==> src/rtl/pll_seq_pkg.sv <==
// Shared types and sizing helpers for the PLL lock sequencer.
package pll_seq_pkg;

  // Sequencer states; the encoding is not visible outside the block.
  typedef enum logic [2:0] {
    PLL_RESET,
    WAIT_LOCK,
    STABILIZE,
    RUN,
    FAULT
  } pll_seq_state_t;

  // Width of the lock-loss counter and its saturation value.
  localparam int         RELOCK_W   = 8;
  localparam logic [7:0] RELOCK_MAX = 8'hFF;

  // ceil(log2(value)), never less than one bit so a degenerate parameter
  // still yields a legal vector.
  function automatic int clog2_min1(input int value);
    int w;
    w = $clog2(value);
    return (w < 1) ? 1 : w;
  endfunction

  // Width of the single shared cycle counter: wide enough for the largest
  // terminal count (max_cycles - 1) among the three timed phases.
  function automatic int CNT_W(input int rst_cycles, input int timeout_cycles,
                               input int stable_cycles);
    int m;
    m = rst_cycles;
    if (timeout_cycles > m) m = timeout_cycles;
    if (stable_cycles > m) m = stable_cycles;
    return clog2_min1(m);
  endfunction

endpackage

==> src/rtl/sync_2ff.sv <==
// Multi-flop bit synchronizer for an asynchronous level input. All stages
// clear to 0 on reset so the consumer sees "not locked" until real samples
// have propagated through the chain.
module sync_2ff #(
  parameter int STAGES = 2
) (
  input  logic clk,
  input  logic rst,
  input  logic d,
  output logic q
);

  logic [STAGES-1:0] sync_q;

  // Shift the raw input through the chain; stage 0 is the only flop that
  // may go metastable, later stages give it time to resolve.
  always_ff @(posedge clk) begin
    if (rst) begin
      sync_q <= '0;
    end else begin
      sync_q <= {sync_q[STAGES-2:0], d};
    end
  end

  assign q = sync_q[STAGES-1];

endmodule

==> src/rtl/pll_lock_sequencer.sv <==
// PLL bring-up sequencer. Holds the PLL in reset, waits for LOCK, demands a
// period of continuous lock, then releases the system reset. Lock loss in
// RUN re-sequences; repeated lock timeouts latch a sticky fault. All
// outputs are registered and computed from the next state, so they change
// on the same edge as the state they describe.
module pll_lock_sequencer
  import pll_seq_pkg::*;
#(
  parameter int  PLL_RST_CYCLES      = 16,
  parameter int  LOCK_TIMEOUT_CYCLES = 48000,
  parameter int  LOCK_STABLE_CYCLES  = 4800,
  parameter int  MAX_RETRIES         = 3,
  parameter int  SYNC_STAGES         = 2,
  localparam int RETRY_W             = clog2_min1(MAX_RETRIES + 1)
) (
  input  logic                clk,
  input  logic                rst,
  input  logic                pll_locked,
  input  logic                resequence,
  output logic                pll_rst_n,
  output logic                sys_rst,
  output logic                clk_ready,
  output logic                fault,
  output logic [RETRY_W-1:0]  retry_cnt,
  output logic [RELOCK_W-1:0] relock_cnt
);

  localparam int CNT_WIDTH = CNT_W(PLL_RST_CYCLES, LOCK_TIMEOUT_CYCLES, LOCK_STABLE_CYCLES);

  // Terminal counts for each timed phase (counter runs 0 .. N-1).
  localparam logic [CNT_WIDTH-1:0] RST_LAST     = CNT_WIDTH'(PLL_RST_CYCLES - 1);
  localparam logic [CNT_WIDTH-1:0] TIMEOUT_LAST = CNT_WIDTH'(LOCK_TIMEOUT_CYCLES - 1);
  localparam logic [CNT_WIDTH-1:0] STABLE_LAST  = CNT_WIDTH'(LOCK_STABLE_CYCLES - 1);
  localparam logic [RETRY_W-1:0]   RETRY_LIMIT  = RETRY_W'(MAX_RETRIES);

  pll_seq_state_t        state_q, state_d;
  logic [CNT_WIDTH-1:0]  cnt_q, cnt_d;
  logic [RETRY_W-1:0]    retry_q, retry_d;
  logic [RELOCK_W-1:0]   relock_q, relock_d;

  logic pll_rst_n_q, pll_rst_n_d;
  logic sys_rst_q, sys_rst_d;
  logic clk_ready_q, clk_ready_d;
  logic fault_q, fault_d;

  logic lock_s;

  // PLL LOCK is asynchronous to clk; only the synchronized copy is used.
  sync_2ff #(
    .STAGES (SYNC_STAGES)
  ) u_lock_sync (
    .clk (clk),
    .rst (rst),
    .d   (pll_locked),
    .q   (lock_s)
  );

  // State, counters and registered outputs.
  always_ff @(posedge clk) begin
    if (rst) begin
      state_q     <= PLL_RESET;
      cnt_q       <= '0;
      retry_q     <= '0;
      relock_q    <= '0;
      pll_rst_n_q <= 1'b0;
      sys_rst_q   <= 1'b1;
      clk_ready_q <= 1'b0;
      fault_q     <= 1'b0;
    end else begin
      state_q     <= state_d;
      cnt_q       <= cnt_d;
      retry_q     <= retry_d;
      relock_q    <= relock_d;
      pll_rst_n_q <= pll_rst_n_d;
      sys_rst_q   <= sys_rst_d;
      clk_ready_q <= clk_ready_d;
      fault_q     <= fault_d;
    end
  end

  // Next-state, phase counter, retry and lock-loss bookkeeping.
  always_comb begin
    state_d  = state_q;
    cnt_d    = cnt_q;
    retry_d  = retry_q;
    relock_d = relock_q;

    if (resequence) begin
      // Software restart wins over every FSM transition; the lock-loss
      // history is kept because it is a lifetime statistic.
      state_d = PLL_RESET;
      cnt_d   = '0;
      retry_d = '0;
    end else begin
      unique case (state_q)
        PLL_RESET: begin
          if (cnt_q == RST_LAST) begin
            state_d = WAIT_LOCK;
            cnt_d   = '0;
          end else begin
            cnt_d = cnt_q + CNT_WIDTH'(1);
          end
        end

        WAIT_LOCK: begin
          if (lock_s) begin
            state_d = STABILIZE;
            cnt_d   = '0;
          end else if (cnt_q == TIMEOUT_LAST) begin
            cnt_d = '0;
            if (retry_q == RETRY_LIMIT) begin
              state_d = FAULT;
            end else begin
              state_d = PLL_RESET;
              retry_d = retry_q + RETRY_W'(1);
            end
          end else begin
            cnt_d = cnt_q + CNT_WIDTH'(1);
          end
        end

        STABILIZE: begin
          // A dropout restarts the lock wait with a fresh timeout but is
          // not treated as a failed attempt.
          if (!lock_s) begin
            state_d = WAIT_LOCK;
            cnt_d   = '0;
          end else if (cnt_q == STABLE_LAST) begin
            state_d = RUN;
            cnt_d   = '0;
            retry_d = '0;
          end else begin
            cnt_d = cnt_q + CNT_WIDTH'(1);
          end
        end

        RUN: begin
          if (!lock_s) begin
            state_d = PLL_RESET;
            cnt_d   = '0;
            if (relock_q != RELOCK_MAX) begin
              relock_d = relock_q + RELOCK_W'(1);
            end
          end
        end

        FAULT: begin
          // Sticky until rst or resequence.
        end

        default: begin
          state_d = PLL_RESET;
          cnt_d   = '0;
        end
      endcase
    end
  end

  // Output decode from the next state so outputs track state on the same edge.
  always_comb begin
    pll_rst_n_d = 1'b0;
    sys_rst_d   = 1'b1;
    clk_ready_d = 1'b0;
    fault_d     = 1'b0;
    unique case (state_d)
      PLL_RESET: begin
        pll_rst_n_d = 1'b0;
      end
      WAIT_LOCK, STABILIZE: begin
        pll_rst_n_d = 1'b1;
      end
      RUN: begin
        pll_rst_n_d = 1'b1;
        sys_rst_d   = 1'b0;
        clk_ready_d = 1'b1;
      end
      FAULT: begin
        pll_rst_n_d = 1'b0;
        fault_d     = 1'b1;
      end
      default: begin
        pll_rst_n_d = 1'b0;
      end
    endcase
  end

  assign pll_rst_n  = pll_rst_n_q;
  assign sys_rst    = sys_rst_q;
  assign clk_ready  = clk_ready_q;
  assign fault      = fault_q;
  assign retry_cnt  = retry_q;
  assign relock_cnt = relock_q;

endmodule

==> config.mk <==
export PLATFORM = ihp-sg13g2
export DESIGN_NAME = pll_lock_sequencer
export DESIGN_NICKNAME = d
export VERILOG_FILES = /design/src/rtl/pll_seq_pkg.sv /design/src/rtl/sync_2ff.sv /design/src/rtl/pll_lock_sequencer.sv
export SDC_FILE = /design/constraint.sdc
export NUM_CORES = 1
export LEC_CHECK = 0
export BUFFER_PORTS_ARGS = -buffer_cell sg13g2_buf_2
export CORE_MARGIN = 20
export CORE_UTILIZATION = 63
export CTS_CLUSTER_SIZE = 4
export DETAILED_ROUTE_END_ITERATION = 16
export PLACE_DENSITY = 0.83
export RECOVER_POWER = 25
export REMOVE_ABC_BUFFERS = 1
export SLEW_MARGIN = 20
export SYNTH_ARGS = -nofsm -noshare
export SYNTH_HDL_FRONTEND = slang
export SYNTH_SLANG_ARGS = --single-unit
==> constraint.sdc <==
create_clock -name clk -period 1.9 [get_ports clk]
set_input_delay 0 -clock clk [delete_from_list [all_inputs] [get_ports clk]]
set_output_delay 0 -clock clk [all_outputs]
set_load 0.01 [all_outputs]
==> impl_metrics.csv, run 1 <==
group,metric,value,unit
run_status,status,"finished, final reports clean",
timing,fmax,0.642,GHz
cells_and_area,drive_gt1_share,6.37,%
clock_tree,clockBufferDepth,2,
synth,synthXorXnorAreaFrac,7.99,%
synth,synth_mux_area_share,0,%
run,cap_violations,0,
routing,first_pass_iters,4,
critical_path,crit_type,"register to register",
clock_tree,hold_buffers,2,
cells_and_area,diodes,0,
timing,rsz0062_at_grt,"no",
synth,syn-cell-area,3270,um^2
die,die_y,112,um
synth,synth.most_common_cell,"dfrbpq_1",
critical_path,reg2reg_depth,6,
cells_and_area,final_cell_area,3840,um^2
global_routing,grtUsageTotal,6.96,%
clock_tree,clock-sinks,34,
synth,synth_cells,200,
cells_and_area,areaGrowthSynthToFinish,17.3,%
routing,wl_per_cell,22.4,um
routing,wirelength,5.99,mm
clock_tree,cts_resized,0,
synth,netlist_top_cells_count,"dfrbpq_1, nor2_1, nor3_1",
die,initial_core_util,67.2,%
die,ios,18,
power_and_ir_drop,power_density,353,nW/um^2
critical_path,crit_start,"cnt_q[0]",
timing,setup_viol,0,
critical_path,cp_data_required_time,2000,ps
critical_path,cp_cell_sequence,"nand4_1 > buf_1 > nor2_2 > nand4_1 > a221oi_1 > a21o_1",
timing,period_needed,1560,ps
power_and_ir_drop,total_power,1.35,mW
global_routing,antenna_found_initial,0,
synth,synth_seq_area_share,50.9,%
die,std_cell_rows,18,
critical_path,critPathMaxStageDelay,340,ps
die,die_w,112,um
clock_tree,insertion_delay,220,ps
synth,synth.area.top_cells,"dfrbpq_1, xor2_1, nor2_1",
routing,num_vias,1589,
routing,antenna_left,0,
clock_tree,cts_tree,"built",
place,place.gp.congestion,0.491,
critical_path,reg2reg_slack,340,ps
routing,drtIter0Drc,106,
cells_and_area,instances_no_fill,267,
clock_tree,clkTransAtPathRegs,40,ps
synth,synthSimpleGateAreaFrac,30.3,%
timing,hold_violations,0,
critical_path,crit_path_end,"sys_rst",
clock_tree,numCtsBuffers,9,
place,port-buffer-count,17,
critical_path,cp.arrival,1660,ps
die,core,4870,um^2
synth,synth_ff_type,"dfrbpq_1",
critical_path,rr_endpoint,"sys_rst",
global_routing,grt_max_degree,9,
clock_tree,cts_setup_buffers,0,
synth,synth_top_area_cell,"dfrbpq_1",
synth,synth_comb_area_leader,"simple AND/OR/NAND/NOR gates",
die,dieArea,12600,um^2
cells_and_area,nFillCells,210,
synth,syn_avg_cell_area,16.3,um^2
clock_tree,ctsRootBufferMaster,"buf_4",
timing,finalClockSkew,4.87,ps
power_and_ir_drop,ir_drop,0.00201,V
hold_path,hold_class,"input port to register",
global_routing,first_global_vias,1562,
timing,slew_violations,0,
routing,drc,0,
critical_path,start_kind,"register",
routing,via_per_inst,5.95,
critical_path,rr_startpoint,"cnt_q[0]",
synth,ys_seq_elements,34,
power_and_ir_drop,p_leak,81.3,nW
timing,worst_slew_pin_slew,477,ps
timing,drv_fanout,0,
global_routing,grt_overflow,0,
critical_path,crit_slowest_cell,"a221oi_1",
place,hpwl,4.60,mm
cells_and_area,nets,267,
synth,yosys_warnings,1,
timing,relSlewSlack,81.0,%
global_routing,grt_first_pass_wirelength,9.61,mm
critical_path,setup.worst_path.end_class,"register",
timing,min_period_over_period,82.0,%
place,place_area,3660,um^2
timing,fin_setup_tns,0,ps
synth,synthDistinctLibCells,30,
cells_and_area,fin_util,78.8,%
place,placedCellCount,250,
synth,synth_compound_area_share,7.66,%
die,tap_cells,0,
critical_path,worstPathMaxFanout,6,
critical_path,cp_common_cell,"nand4_1",
synth,synth_top_area_share,50.9,%
clock_tree,cts-htree-levels,3,
==> registers in the layout (all words and copies together) (netlist names) <==
name,cells
cnt_q,16
relock_cnt,8
state_q,3
retry_cnt,2
u_lock_sync.sync_q,2
clk_ready,1
pll_rst_n,1
sys_rst,1
==> per-layer routing <==
metal | vias to the layer above | GRT usage [%] | wire length (um)
Metal1 | 825 | - | -
Metal3 | 62 | 9.65 | 2370
Metal5 | - | 0 | 0
Metal2 | 702 | 19.3 | 3380
Metal4 | 0 | 0.234 | 240
==> cells by family (layout without fill, tap and decap cells) <==
family / after synthesis / count (layout)
AOI/OAI and AO/OA: 23 / 23
xor gates and xnor gates: 18 / 18
buffers and inverters: 15 / 49
DFF: 34 / 34
other: 1 / 34
and+or+nand+nor: 109 / 109
==> layout make-up <==
class                   instances  area, um^2  share of cell area, %
repair buffers                 25         209                   5.44
multi-input cells             150        1500                   39.2
inverters                       9        49.0                   1.28
clock inverters                 6        32.7                  0.851
tie cells                      34         247                   6.43
flip-flops and latches         34        1670                   43.4
clock buffers                   9         131                   3.41
==> critical path: cells and delay by family (launching register included) <==
kind / cells / cell delay [ps]
AOI/OAI and AO/OA: 2 / 520
DFF: 1 / 240
buffers and inverters: 1 / 170
and+or+nand+nor: 3 / 530
==> worst min path at each step <==
stage | start | to | slack [ps] | cells past startpoint
global route | resequence | cnt_q[11] | 50 | 3
floorplan | rst | relock_cnt[7] | 50 | 1
finish | resequence | cnt_q[11] | 60 | 3
global placement | rst | u_lock_sync.sync_q[0] | 140 | 2
CTS | resequence | cnt_q[11] | 70 | 3
detailed placement | rst | u_lock_sync.sync_q[0] | 150 | 2
==> per-stage QoR <==
step                      setup WS (ps)  hold slack (ps)
after floorplan                     608             52.7
after global placement              456              143
after detailed placement            373              150
after CTS                           358             65.2
after global routing                219             51.3
final                               342             64.6
==> cell usage in the layout (no fill, tap or decap), drive strengths merged, types with 2 or more instances in the layout <==
cell type,n
a221oi,5
a21o,3
nor2,24
a21oi,8
dfrbpq,34
or3,2
o21ai,5
or2,3
tiehi,34
nand2,14
a22oi,2
nand2b,4
buf,32
nor4,7
nand4,8
nand3,12
xor2,12
xnor2,6
and2,5
nor3,18
inv,15
nor2b,7
or4,2
dlygate4sd3,2
==> where the power goes <==
part           switching (mW)  internal [mW]
registers             0.00197          0.967
logic                  0.0196        0.00893
clock network           0.172          0.183
(Power assumes the default switching activity.)
==> run 2, diff against run 1 <==
--- a/config.mk
+++ b/config.mk
@@ -7,10 +7,10 @@
 export LEC_CHECK = 0
 export BUFFER_PORTS_ARGS = -buffer_cell sg13g2_buf_2
 export CORE_MARGIN = 20
-export CORE_UTILIZATION = 63
+export CORE_UTILIZATION = 52
 export CTS_CLUSTER_SIZE = 4
 export DETAILED_ROUTE_END_ITERATION = 16
-export PLACE_DENSITY = 0.83
+export PLACE_DENSITY = 0.72
 export RECOVER_POWER = 25
 export REMOVE_ABC_BUFFERS = 1
 export SLEW_MARGIN = 20
==> constraint.sdc (replaced) <==
create_clock -name clk -period 1.3 [get_ports clk]
set_input_delay 0 -clock clk [delete_from_list [all_inputs] [get_ports clk]]
set_output_delay 0 -clock clk [all_outputs]
set_load 0.01 [all_outputs]
==> run 2 against run 1 <==
The flow now finishes with violations (setup timing). Maximum frequency increased by 19%. Non-clock buffer count increased by 26. Flip-flop and latch count unchanged.
==> impl_metrics.csv, run 2 (synthesized netlist as in run 1, its figures left out) <==
group,metric,value,unit
critical_path,cp_cell_sequence,"nand4_1 > buf_1 > nor2_2 > nand4_1 > buf_2 > a221oi_1 > buf_2 > a21o_1",
die,initial_core_util,54.9,%
clock_tree,clock-sinks,34,
die,die_w,119,um
global_routing,grtUsageTotal,5.70,%
timing,setup_viol,1,
place,placedCellCount,266,
global_routing,grt_first_pass_wirelength,9.00,mm
clock_tree,clockBufferDepth,2,
power_and_ir_drop,total_power,1.98,mW
run,cap_violations,0,
place,place.gp.congestion,0.490,
place,hpwl,4.05,mm
run_status,status,"finished with violations",
timing,drv_fanout,0,
routing,drc,0,
die,die_y,119,um
global_routing,grt_max_degree,9,
critical_path,setup.worst_path.end_class,"register",
timing,hold_violations,0,
timing,fin_setup_tns,-10.5,ps
power_and_ir_drop,p_leak,129,nW
die,core,5950,um^2
run_status,violations,"setup timing",
timing,fmax,0.763,GHz
critical_path,start_kind,"register",
routing,num_vias,1607,
timing,relSlewSlack,84.0,%
timing,min_period_over_period,101,%
cells_and_area,largest_reg_flops,16,
routing,antenna_left,0,
critical_path,crit_type,"register to register",
power_and_ir_drop,ir_drop,0.00319,V
cells_and_area,diodes,0,
timing,finalClockSkew,6.99,ps
die,tap_cells,0,
die,dieArea,14200,um^2
global_routing,grt_overflow,0,
critical_path,cp.arrival,1410,ps
timing,slew_violations,0,
critical_path,reg2reg_slack,-10,ps
timing,rsz0062_at_grt,"yes",
clock_tree,clkTransAtPathRegs,40,ps
cells_and_area,nFillCells,318,
timing,worst_slew_pin_slew,401,ps
critical_path,path_delay_family,"simple AND/OR/NAND/NOR gates",
hold_path,hold_class,"input port to register",
critical_path,worstPathMaxFanout,4,
timing,period_needed,1310,ps
clock_tree,insertion_delay,220,ps
die,std_cell_rows,20,
routing,wl_per_cell,19.3,um
cells_and_area,areaGrowthSynthToFinish,24.8,%
cells_and_area,layout_commonest_cell,"buf_1",
clock_tree,ctsRootBufferMaster,"buf_4",
die,ios,18,
timing,fin_ws,-10.5,ps
global_routing,first_global_vias,1533,
critical_path,critPathMaxStageDelay,190,ps
cells_and_area,nets,293,
place,port-buffer-count,17,
clock_tree,cts_tree,"built",
clock_tree,numCtsBuffers,9,
cells_and_area,instances_no_fill,293,
cells_and_area,final_cell_mix,"buf_1, tiehi, dfrbpq_1, nor2_1, nor3_1",
power_and_ir_drop,power_density,486,nW/um^2
routing,drtIter0Drc,89,
routing,first_pass_iters,4,
critical_path,critPathBufInv,3,
routing,wirelength,5.66,mm
critical_path,crit_slowest_cell,"dfrbpq_1",
critical_path,cp_data_required_time,1400,ps
cells_and_area,largest-register,"cnt_q",
cells_and_area,drive_gt1_share,10.6,%
cells_and_area,final_cell_area,4080,um^2
place,place_area,3780,um^2
global_routing,antenna_found_initial,0,
clock_tree,cts-htree-levels,3,
routing,via_per_inst,5.48,
run 2: through the flow:
step / setup slack, ps / utilization (%) / hold slack (ps)
CTS: 3.69 / 67.3 / 57.0
floorplan: 8.28 / - / 52.7
global placement: 11.5 / 63.5 / 147
detailed placement: -32.6 / 63.5 / 150
finish: -10.5 / 68.5 / 67.2
global route: -93.7 / 68.5 / 66.6
run 2: report_power, final:
part | switching [mW] | total [mW] | internal (mW)
sequential | 0.00170 | 1.42 | 1.41
clock | 0.256 | 0.524 | 0.267
combinational | 0.0296 | 0.0435 | 0.0139
total | 0.288 | 1.98 | 1.70
run 2: tightest hold or removal path, delay by kind of cell:
kind / cells / cell delay (ps)
buf+inv: 1 / 60
simple gates: 2 / 200
run 2: final timing paths:
kind,startpoint,endpoint,cells past startpoint
setup / recovery,cnt_q[0],sys_rst,8
hold / removal,resequence,cnt_q[0],3
setup reg to reg,cnt_q[0],sys_rst,8
hold reg to reg,u_lock_sync.sync_q[0],u_lock_sync.sync_q[1],1
run 2: layout make-up:
type	count	area (um^2)	share of cell area [%]
repair buffers	51	434	10.6
multi-input cells	150	1520	37.2
flip-flops and latches	34	1670	40.9
clock inverters	6	32.7	0.801
tie cells	34	247	6.05
clock buffers	9	131	3.20
inverters	9	49.0	1.20
run 2: routing by layer:
metal / track usage [%] / routed length [um] / vias to the layer above
Metal5: 0 / 5 / -
Metal2: 14.7 / 3100 / 676
Metal4: 0 / 219 / 2
Metal3: 8.86 / 2330 / 52
Metal1: - / - / 877
run 2: repair_timing:
| item | in CTS | in global routing |
|---|---|---|
| setup buffers | 2 | 8 |
| hold buffers | 2 | 0 |
| setup endpoints to repair | 5 | 15 |
| gates resized for setup | 0 | 10 |
| hold endpoints to repair | 3 | 0 |
| gates cloned | 0 | 0 |
| pin swaps | 2 | 5 |
==> run 3, diff against run 2 <==
==> constraint.sdc (replaced) <==
create_clock -name clk -period 1.2 [get_ports clk]
set_input_delay 0 -clock clk [delete_from_list [all_inputs] [get_ports clk]]
set_output_delay 0 -clock clk [all_outputs]
set_load 0.01 [all_outputs]
==> run 3 against run 2 <==
The run still ends with setup timing unresolved. Register-to-register slack got worse by 40 ps. Worst setup slack got worse by 41 ps. Sequential share of layout area decreased by 1.4 points. Total power is 9.0% higher. Core utilization increased by 2.6 points. Critical path depth did not move. Via count is 3.2% higher. Critical path type unchanged. Largest cell class unchanged.
==> impl_metrics.csv, run 3 (synthesized netlist as in run 1, its figures left out) <==
group,metric,value,unit
power_and_ir_drop,p_int,1.84,mW
timing,min_period_over_period,104,%
global_routing,grt_max_degree,9,
timing,slew_violations,0,
hold_path,hold_start,"resequence",
timing,rsz0062_at_grt,"yes",
routing,wirelength,6.10,mm
clock_tree,clockBufferDepth,2,
die,core,5950,um^2
timing,fin_ws,-51.7,ps
clock_tree,cts_tree,"built",
timing,drv_fanout,0,
run_status,violations,"setup timing",
power_and_ir_drop,comb_power_share,2.3,%
critical_path,cp.arrival,1340,ps
critical_path,setup.worst_path.end_class,"register",
critical_path,start_kind,"register",
global_routing,use_metal2,16.8,%
critical_path,cp_data_required_time,1290,ps
timing,period_needed,1250,ps
clock_tree,ctsRootBufferMaster,"buf_4",
place,place.gp.congestion,0.491,
cells_and_area,largest_reg_flops,16,
clock_tree,numCtsBuffers,9,
routing,wl_per_cell,20.4,um
die,ios,18,
die,std_cell_rows,20,
routing,first_pass_iters,4,
global_routing,grt_first_pass_wirelength,9.39,mm
power_and_ir_drop,seqPwrFrac,71.0,%
die,tap_cells,0,
power_and_ir_drop,ir_drop,0.00756,V
hold_path,worstHoldPathCells,3,
timing,fin_setup_tns,-168,ps
power_and_ir_drop,p_leak,128,nW
die,initial_core_util,54.9,%
global_routing,grtUsageTotal,6.08,%
cells_and_area,drive_gt1_share,18.7,%
global_routing,grt_overflow,0,
cells_and_area,areaGrowthSynthToFinish,29.4,%
routing,drtIter0Drc,136,
clock_tree,cts-htree-levels,3,
cells_and_area,final_cell_mix,"tiehi, buf_1, dfrbpq_1, nor2_1, buf_2",
clock_tree,clkTransAtPathRegs,40,ps
power_and_ir_drop,p_clk_share,26.8,%
cells_and_area,nFillCells,280,
routing,drc,0,
die,die_w,119,um
timing,hold_violations,0,
timing,setup_viol,5,
die,dieArea,14200,um^2
critical_path,crit_start,"cnt_q[0]",
clock_tree,clock-sinks,34,
routing,via_per_inst,5.55,
routing,antenna_left,0,
global_routing,first_global_vias,1602,
critical_path,crit_type,"register to register",
cells_and_area,diodes,0,
place,port-buffer-count,17,
timing,relSlewSlack,86.7,%
cells_and_area,layout_commonest_cell,"tiehi",
cells_and_area,nets,299,
die,die_y,119,um
global_routing,grtUsagemetal4,0,%
place,hpwl,4.31,mm
critical_path,reg2reg_depth,8,
cells_and_area,largest-register,"cnt_q",
run_status,status,"finished with violations",
timing,finalClockSkew,3.10,ps
critical_path,rr_startpoint,"cnt_q[0]",
cells_and_area,fin_util,71.1,%
run,cap_violations,0,
timing,fmax,0.799,GHz
routing,num_vias,1659,
timing,worst_slew_pin_slew,332,ps
power_and_ir_drop,total_power,2.16,mW
power_and_ir_drop,p_sw,0.324,mW
place,place_area,3830,um^2
global_routing,antenna_found_initial,0,
power_and_ir_drop,power_density,511,nW/um^2
clock_tree,insertion_delay,230,ps
critical_path,worstPathMaxFanout,4,
hold_path,hold_class,"input port to register",
global_routing,gr-usage-metal3,8.61,%
power_and_ir_drop,sw_frac_of_total,15.0,%
global_routing,grt_busiest_layer,"Metal2",
cells_and_area,final_cell_area,4230,um^2
timing,hold_ws,64.5,ps
==> run 3: cell types whose count changed in the layout (fill, tap and decap cells not counted), sizes merged <==
cell  before  now
buf       58   64
==> run 3: worst paths after layout <==
path | endpoint | slack (ps)
worst max register to register | cnt_q[9] | -50
worst min register to register | u_lock_sync.sync_q[1] | 260
worst max-delay path | cnt_q[9] | -50
worst min-delay path | retry_cnt[1] | 60
==> run 3: final cells by class <==
| class | instances | area, um^2 | share of cell area [%] |
|---|---|---|---|
| tie cells | 34 | 247 | 5.83 |
| inverters | 9 | 49.0 | 1.16 |
| repair buffers | 57 | 477 | 11.3 |
| clock inverters | 6 | 32.7 | 0.772 |
| multi-input cells | 150 | 1630 | 38.4 |
| flip-flops and latches | 34 | 1670 | 39.5 |
| clock buffers | 9 | 131 | 3.09 |
==> run 3: routing by layer <==
layer / routed length [um] / up-vias / share of wire, %
Metal3: 2430 / 50 / 40
Metal4: 249 / 0 / 4.1
Metal5: 0 / - / 0
Metal2: 3420 / 720 / 56
Metal1: - / 889 / -
==> run 3: stage by stage <==
stage                     setup WS (ps)  cells
final                             -51.7    299
after CTS                         -40.4    295
after floorplan                   -91.7    227
after detailed placement           -115    272
after global placement            -77.8    272
after global routing               -163    299
==> run 3: what timing repair did <==
item                                    4_1_cts  5_1_grt
hold buffers                                  2        0
endpoints found under the setup margin       11       18
setup buffers                                 6        4
gates resized for setup                       6       21
pin swaps                                    13       14
gates cloned                                  0        0
hold endpoints to repair                      2        0
==> run 3: worst max-delay path, stage by stage (launching register included) <==
cell and delay [ps]:
dfrbpq_1 190, nand4_1 180, buf_2 130, nor3_2 120
buf_1 120, buf_2 90, nand3_1 90, xor2_1 120
nor3_1 80
==> run 3: power by group through the flow <==
stage,combinational [mW],sequential (mW),clock (mW)
global route,0.0559,1.53,0.633
global placement,0.0413,1.55,0
finish,0.0493,1.53,0.578
detailed placement,0.0415,1.55,0
floorplan,0.0247,1.55,0
CTS,0.0458,1.53,0.594
